===== src/rtl/pc_unit.sv =====
// Program counter with hardware return-address stack. Executes inc/jmp/call/ret (ret > call > jmp > inc).
// Latency: one cycle from command to pc. Backpressure: none; commands are always accepted.
// Build option PC_STACK_GUARD_EN: a call on a full stack or a ret on an empty stack sets stack_err and halts until rst.
module pc_unit #(
    parameter int              AW        = 8,
    parameter int              DEPTH     = 8,
    parameter logic [AW-1:0]   RESET_VEC = '0,
    parameter int              RET_OFS   = 1
) (
    input  logic                         clk,
    input  logic                         rst,
    input  logic                         inc,
    input  logic                         jmp,
    input  logic                         call,
    input  logic                         ret,
    input  logic [AW-1:0]                instaddr,
    output logic [AW-1:0]                pc,
    output logic [$clog2(DEPTH+1)-1:0]   sp,
    output logic                         stack_full,
    output logic                         stack_empty,
    output logic                         stack_err
);

    localparam int SPW = $clog2(DEPTH + 1);
    localparam int WPW = $clog2(DEPTH);

    localparam logic [AW-1:0]  RET_INC = AW'(RET_OFS);
    localparam logic [AW-1:0]  PC_ONE  = AW'(1);
    localparam logic [SPW-1:0] SP_MAX  = SPW'(DEPTH);
    localparam logic [SPW-1:0] SP_ONE  = SPW'(1);
    localparam logic [WPW-1:0] WP_ONE  = WPW'(1);

`ifdef PC_STACK_GUARD_EN
    localparam bit GUARD = 1'b1;
`else
    localparam bit GUARD = 1'b0;
`endif

    typedef enum logic {RUN, HALT} state_t;

    state_t          state_q, state_d;
    logic [AW-1:0]   pc_q, pc_d;
    logic [SPW-1:0]  sp_q, sp_d;
    logic [WPW-1:0]  wp_q, wp_d, wp_dec;
    logic            err_q, err_d;
    logic            push;
    logic [AW-1:0]   push_dat;
    logic [AW-1:0]   stack_q [DEPTH];
    logic            full, empty;

    assign full   = (sp_q == SP_MAX);
    assign empty  = (sp_q == '0);
    assign wp_dec = wp_q - WP_ONE;

    always_comb begin
        state_d  = state_q;
        pc_d     = pc_q;
        sp_d     = sp_q;
        wp_d     = wp_q;
        err_d    = err_q;
        push     = 1'b0;
        push_dat = pc_q + RET_INC;
        if (state_q == RUN) begin
            if (ret) begin
                if (GUARD && empty) begin
                    err_d   = 1'b1;
                    state_d = HALT;
                end else begin
                    wp_d = wp_dec;
                    pc_d = stack_q[wp_dec];
                    sp_d = empty ? sp_q : sp_q - SP_ONE;
                end
            end else if (call) begin
                if (GUARD && full) begin
                    err_d   = 1'b1;
                    state_d = HALT;
                end else begin
                    // Unguarded overflow overwrites the oldest entry; sp saturates.
                    push = 1'b1;
                    wp_d = wp_q + WP_ONE;
                    pc_d = instaddr;
                    sp_d = full ? sp_q : sp_q + SP_ONE;
                end
            end else if (jmp) begin
                pc_d = instaddr;
            end else if (inc) begin
                pc_d = pc_q + PC_ONE;
            end
        end
    end

    always_ff @(posedge clk or posedge rst) begin
        if (rst) begin
            state_q <= RUN;
            pc_q    <= RESET_VEC;
            sp_q    <= '0;
            wp_q    <= '0;
            err_q   <= 1'b0;
        end else begin
            state_q <= state_d;
            pc_q    <= pc_d;
            sp_q    <= sp_d;
            wp_q    <= wp_d;
            err_q   <= err_d;
        end
    end

    always_ff @(posedge clk or posedge rst) begin
        if (rst) begin
            for (int i = 0; i < DEPTH; i++) begin
                stack_q[i] <= '0;
            end
        end else if (push) begin
            stack_q[wp_q] <= push_dat;
        end
    end

    assign pc          = pc_q;
    assign sp          = sp_q;
    assign stack_full  = full;
    assign stack_empty = empty;
    assign stack_err   = err_q;

endmodule

===== config.mk =====
export PLATFORM = ihp-sg13g2
export DESIGN_NAME = pc_unit
export DESIGN_NICKNAME = d
export VERILOG_FILES = /design/src/rtl/pc_unit.sv
export SDC_FILE = /design/constraint.sdc
export NUM_CORES = 1
export LEC_CHECK = 0
export ABC_AREA = 1
export BUFFER_PORTS_ARGS = -buffer_cell sg13g2_buf_2
export CORE_UTILIZATION = 25
export CTS_CLUSTER_DIAMETER = 150
export CTS_CLUSTER_SIZE = 6
export DETAILED_ROUTE_END_ITERATION = 6
export GPL_TIMING_DRIVEN = 0
export SYNTH_ARGS = -nofsm -noshare
export SYNTH_HDL_FRONTEND = slang
export SYNTH_SLANG_ARGS = --single-unit

===== constraint.sdc =====
create_clock -name clk -period 2.5 [get_ports clk]
set_clock_uncertainty 0.05 [all_clocks]
set_input_delay 0.375 -clock clk [delete_from_list [all_inputs] [get_ports clk]]
set_output_delay 0.375 -clock clk [all_outputs]
set_load 0.02 [all_outputs]

==> results.yml, run 1 <==
detailed_routing:
  route.detailed.drc: 0
  viasPerCell: 6.77
  initialDrtViolationCount: 243
  firstDrtPassIters: 4
  num_vias: 3241
  top_layer_used: "Metal4"
  wl_per_cell_um: 30.7
  wl_metal2_um: 7340
  wl_metal3_um: 6690
  ant_nets: 0
  totalWireLength_um: 14700
  metal4_length_um: 685
setup_path:
  regToRegStartpoint: "wp_q[0]"
  r2r_slack_ns: 0.78
  arrival_ns: 1.84
  crit_top_cell: "a21oi_1"
  cp_slowest_cell: "nor2_1"
  timing.rr.end: "pc[5]"
  startpoint_type: "flip-flop"
  reg2reg_depth: 9
  crit_required_ns: 2.62
  crit_path_max_incr_delay_ns: 0.32
  path_class: "reg -> reg"
  crit_path_start: "wp_q[0]"
  path_cells: "buf_4 -> nor2_2 -> buf_1 -> xnor2_1 -> nor2_1 -> inv_1 -> a21oi_1 -> nor3_1 -> a21oi_1"
  crit_end: "pc[5]"
  cp-end-kind: "flip-flop"
  cp_max_fo: 8
floorplanning:
  core-area_sq_um: 26800
  start_util: 0.255
  tap_cells: 0
  core.rowCount: 43
  dieArea_sq_um: 40000
  die_h_um: 200
  dieWidth_um: 200
  ios: 29
global_routing:
  grt.overflow.total: 0
  grt_pass1_wl_um: 22800
  grt_max_degree: 17
  grt_pass1_vias: 3315
  grt.total_usage: 0.0519
  antenna_found_initial: 0
logic_synthesis:
  avgSynthCellArea_sq_um: 17.1
  synth_area_sq_um: 6810
  ys_seq_elements: 79
  syn-num-nets: 412
  ys_warn_count: 1
  synthCells: 398
  ys_seq_area_frac: 0.568
  post_synth_num_cell_types: 26
cts:
  clk_latency_ns: 0.30
  cts_tree: "done"
  cts-root-buf: "buf_8"
  clock-sinks: 79
  post_cts_resized: 0
  numCtsBuffers: 17
  ctsHoldBuffers: 0
  path_clk_slew_ns: 0.03
  clockBufferDepth: 2
  cts_setup_buffers: 0
  cts_htree_levels: 4
timing:
  worst_pin_slew_ns: 0.367
  maxSlewHeadroom: 0.854
  period_share: 0.689
  final-setup-viol-count: 0
  fmax_mhz: 581
  fin_setup_tns_ns: 0
  maxSlewViolCount: 0
  final.min_clock_period_ns: 1.72
  drv_fanout: 1
  finalHoldViolCount: 0
  rsz0062_at_grt: "false"
placed_design:
  hpwl_um: 11600
  gp_congestion: 0.449
  io_buffers: 26
  dp.cells: 461
outcome:
  violations: "fanout limit"
  outcome: "finished with violations"
power:
  irDropWorstVdd_uv: 8350
  power_density_nw_per_um2: 696
  leakage_uw: 1.22
  finalPower_uw: 5620
final_layout:
  final.fill_count: 1768
  fin_util: 0.302
  num_antenna_cells: 0
  drive_gt1_frac: 0.138
  areaGrowthSynthToFinish_pct: 18.5
  fin_nets: 494
  instances_no_fill: 479
run:
  cap_violations: 0
min_path:
  hold_path.class: "reg -> reg"
per-stage QoR:
stage | hold slack [ns] | area (sq um) | setup slack [ns]
CTS | 0.238 | 8070 | 0.785
global route | 0.251 | 8070 | 0.647
finish | 0.244 | 8070 | 0.778
detailed placement | 0.237 | 7320 | 0.808
floorplan | 0.218 | 6810 | 0.496
global placement | 0.234 | 7050 | -0.0301
registers in the layout, summed over array words and instances, names as in the netlist:
signal / cells
pc: 8
sp: 4
wp_q: 3
stack_q: 64
worst min path at each step:
stage,slack (ns),start,cells past startpoint,endpoint
floorplan,0.22,stack_q[49],2,stack_q[49]
global placement,0.23,stack_q[56],2,stack_q[56]
detailed placement,0.24,stack_q[40],2,stack_q[40]
CTS,0.24,call,3,wp_q[0]
global route,0.25,call,3,wp_q[0]
finish,0.24,stack_q[40],2,stack_q[40]
where the power goes:
| part | switching (uW) | internal, uW | total (uW) |
|---|---|---|---|
| Combinational | 881 | 554 | 1440 |
| Sequential | 259 | 2570 | 2820 |
| Clock | 401 | 957 | 1360 |
synth_stat cells, drive strengths merged:
cell type | count | area [sq um]
tielo | 1 | 7.26
nand2 | 32 | 243
nor2b | 5 | 56.2
o21ai | 18 | 163
a21o | 1 | 12.7
nor3 | 6 | 61.7
a21oi | 65 | 590
inv | 29 | 167
and2 | 1 | 9.07
nand3 | 15 | 136
nand4 | 6 | 65.3
a22oi | 29 | 315
buf | 16 | 134
nor2 | 62 | 464
xnor2 | 12 | 174
xor2 | 1 | 14.5
nand2b | 4 | 36.3
mux2 | 16 | 290
dfrbpq | 79 | 3870
cell usage in the layout, fill, tap and decap left out, types with 16 or more instances in the layout:
master and instances:
dfrbpq_1 79, a21oi_1 65, nor2_1 58, buf_1 46
buf_2 32, nand2_1 29, a22oi_1 29, inv_1 25
o21ai_1 18, mux2_1 16, buf_16 16
per-layer routing:
metal	up-vias	GRT usage
Metal1	1596	-
Metal2	1565	0.128
Metal3	80	0.0832
Metal4	0	0.00122
Metal5	-	0
cell type report:
| cell class | instances | area (sq um) | share of cell area |
|---|---|---|---|
| tie | 1 | 7.26 | 0.000899 |
| timing repair buffer | 63 | 504 | 0.0625 |
| clock buffer | 17 | 749 | 0.0929 |
| inverter | 29 | 167 | 0.0207 |
| multi-input combinational | 273 | 2630 | 0.326 |
| buffer | 16 | 134 | 0.0166 |
| clock inverter | 1 | 5.44 | 0.000674 |
| sequential | 79 | 3870 | 0.480 |
cells by family (layout without fill, tap and decap cells):
logic type,after synthesis,count (layout),share of synthesized area
AOI/OAI and AO/OA,113,113,0.159
xor gates and xnor gates,13,13,0.0277
buffers and inverters,45,126,0.0442
DFF,79,79,0.568
muxes,16,16,0.0426
other,1,1,0.00107
and+or+nand+nor,131,131,0.157
critical path, delay by kind of cell, from the launching register on:
| kind | cells | cell delay [ns] |
|---|---|---|
| AO/OA/AOI/OAI | 2 | 0.26 |
| XOR/XNOR | 1 | 0.14 |
| AND/OR/NAND/NOR | 3 | 0.47 |
| flip-flops | 1 | 0.17 |
| buffers and inverters | 3 | 0.51 |
No activity file was read; power rests on OpenSTA's default activity.
==> inputs of run 2 (changes only) <==
clock period = 1.7 ns   (was 2.5 ns; I/O delays follow)
==> run 2 against run 1 <==
Hold slack lost 0.10 ns. Final cell count did not move. Register-to-register slack worse by 0.71 ns. Die area did not move. The flow still finishes with violations (fanout limit). Global-route usage increased by 0.11 points.
==> results.yml, run 2 (synthesized netlist as in run 1, its figures left out) <==
timing:
  hold-worst-slack_ns: 0.142
  maxSlewViolCount: 0
  final-setup-viol-count: 0
  period_share: 0.962
  fmax_mhz: 611
  finalHoldViolCount: 0
  fin_setup_tns_ns: 0
  worst_pin_slew_ns: 0.275
  rsz0062_at_grt: "false"
  final.min_clock_period_ns: 1.64
  final.setup.worst_slack_ns: 0.0641
  drv_fanout: 1
  maxSlewHeadroom: 0.890
setup_path:
  path_depth: 10
  crit_path_start: "wp_q[0]"
  reg2reg_depth: 10
  cp-end-kind: "flip-flop"
  crit_path_max_incr_delay_ns: 0.24
  crit_top_cell: "buf_1"
  path_class: "reg -> reg"
  path_cells: "buf_4 -> inv_1 -> nor2_2 -> buf_1 -> buf_1 -> buf_1 -> a22oi_1 -> a21oi_1 -> nor3_1 -> a21oi_1"
  crit_required_ns: 1.82
  cp_max_fo: 8
  timing.rr.end: "pc[7]"
  startpoint_type: "flip-flop"
  path_buf_inv: 5
  r2r_slack_ns: 0.06
  cp_slowest_cell: "buf_1"
  crit_end: "pc[7]"
  arrival_ns: 1.76
  cpLargestDelayFamily: "buffers and inverters"
  regToRegStartpoint: "wp_q[0]"
floorplanning:
  core-area_sq_um: 26800
  tap_cells: 0
  core.rowCount: 43
  dieArea_sq_um: 40000
  ios: 29
  start_util: 0.255
  dieWidth_um: 200
  die_h_um: 200
final_layout:
  num_antenna_cells: 0
  drive_gt1_frac: 0.144
  final_cell_mix: "dfrbpq_1 (79), a21oi_1 (65), nor2_1 (57), buf_1 (45), buf_2 (33)"
  largest_reg_flops: 64
  multi_input_area_sq_um: 2640
  fin_nets: 494
  fin_util: 0.302
  top_register: "stack_q"
  final.fill_count: 1755
  layout_commonest_cell: "dfrbpq_1"
  areaGrowthSynthToFinish_pct: 18.6
  regArea_sq_um: 3870
detailed_routing:
  initialDrtViolationCount: 260
  viasPerCell: 6.90
  totalWireLength_um: 15000
  firstDrtPassIters: 5
  num_vias: 3306
  ant_nets: 0
  route.detailed.drc: 0
  wl_per_cell_um: 31.4
power:
  p_seq_frac: 0.503
  p_comb_frac: 0.255
  finalPower_uw: 8280
  switchingPower_uw: 2280
  power_density_nw_per_um2: 1020
  switching_share: 0.275
  internal_power_uw: 6000
  p_clk_frac: 0.241
  irDropWorstVdd_uv: 7170
  leakage_uw: 1.22
placed_design:
  hpwl_um: 11600
  pre_cts_ws_ns: 0.108
  gp_congestion: 0.453
  io_buffers: 26
cts:
  cts-root-buf: "buf_8"
  ctsHoldBuffers: 0
  cts_htree_levels: 4
  clk_latency_ns: 0.29
  path_clk_slew_ns: 0.03
  clock-sinks: 79
  numCtsBuffers: 17
  cts_tree: "done"
  clockBufferDepth: 2
run:
  cap_violations: 0
global_routing:
  antenna_found_initial: 0
  grt_max_degree: 17
  grt.total_usage: 0.0530
  grt_pass1_vias: 3311
  grt_pass1_wl_um: 23300
  grt.overflow.total: 0
min_path:
  hold_path.class: "in -> reg"
outcome:
  outcome: "finished with violations"
  violations: "fanout limit"
[run 2: cell types whose count changed in the layout (fill, tap and decap cells not counted)]
| cell | change |
|---|---|
| buf_2 | +1 |
| nor2_2 | +1 |
| inv_2 | +1 |
| nor2_1 | -1 |
| inv_1 | -1 |
| buf_1 | -1 |
[run 2: area by class of cell]
class / instances / share of cell area
Buffer: 16 / 0.0166
Inverter: 29 / 0.0209
Multi-Input combinational cell: 273 / 0.326
Tie cell: 1 / 0.000898
Sequential cell: 79 / 0.479
Timing Repair Buffer: 63 / 0.0627
Clock buffer: 17 / 0.0928
Clock inverter: 1 / 0.000674
[run 2: power by group through the flow]
stage | combinational, uW | sequential [uW] | clock (uW)
floorplan | 1330 | 4140 | 0
global placement | 1930 | 4140 | 0
detailed placement | 2080 | 4180 | 0
CTS | 2100 | 4160 | 2010
global route | 2360 | 4230 | 2090
finish | 2110 | 4170 | 2000
[run 2: metal layers]
| metal | wire length, um | GRT usage | up-vias | share of wire |
|---|---|---|---|---|
| Metal5 | 44 | 0 | - | 0.0029 |
| Metal3 | 6720 | 0.0833 | 127 | 0.45 |
| Metal1 | - | - | 1596 | - |
| Metal2 | 7440 | 0.130 | 1575 | 0.49 |
| Metal4 | 840 | 0.00365 | 8 | 0.056 |
[run 2: worst min path at each step]
stage / startpoint / endpoint / slack [ns] / cells after the start
CTS: call / wp_q[0] / 0.12 / 3
detailed placement: stack_q[49] / stack_q[49] / 0.23 / 2
finish: call / wp_q[0] / 0.14 / 3
global route: call / wp_q[0] / 0.12 / 3
global placement: stack_q[56] / stack_q[56] / 0.23 / 2
floorplan: stack_q[49] / stack_q[49] / 0.22 / 2
[run 2: per-stage QoR]
step,area [sq um],instances
2_1_floorplan,6810,398
3_3_place_gp,7050,424
3_5_place_dp,7320,461
4_1_cts,8070,479
5_1_grt,8080,479
6_report,8080,479
[run 2: what timing repair did]
action / in CTS / in global routing
setup buffers: 0 / 0
endpoints found under the setup margin: 0 / 4
gates resized for setup: 0 / 2
hold endpoints to repair: 0 / 0
[run 2: worst reg2reg max path, delay by kind of cell (launching register included)]
family                 cells  stage delay (ns)
AO/OA/AOI/OAI              3             0.36
flip-flops                 1             0.17
AND/OR/NAND/NOR            2             0.16
buffers and inverters      5             0.75
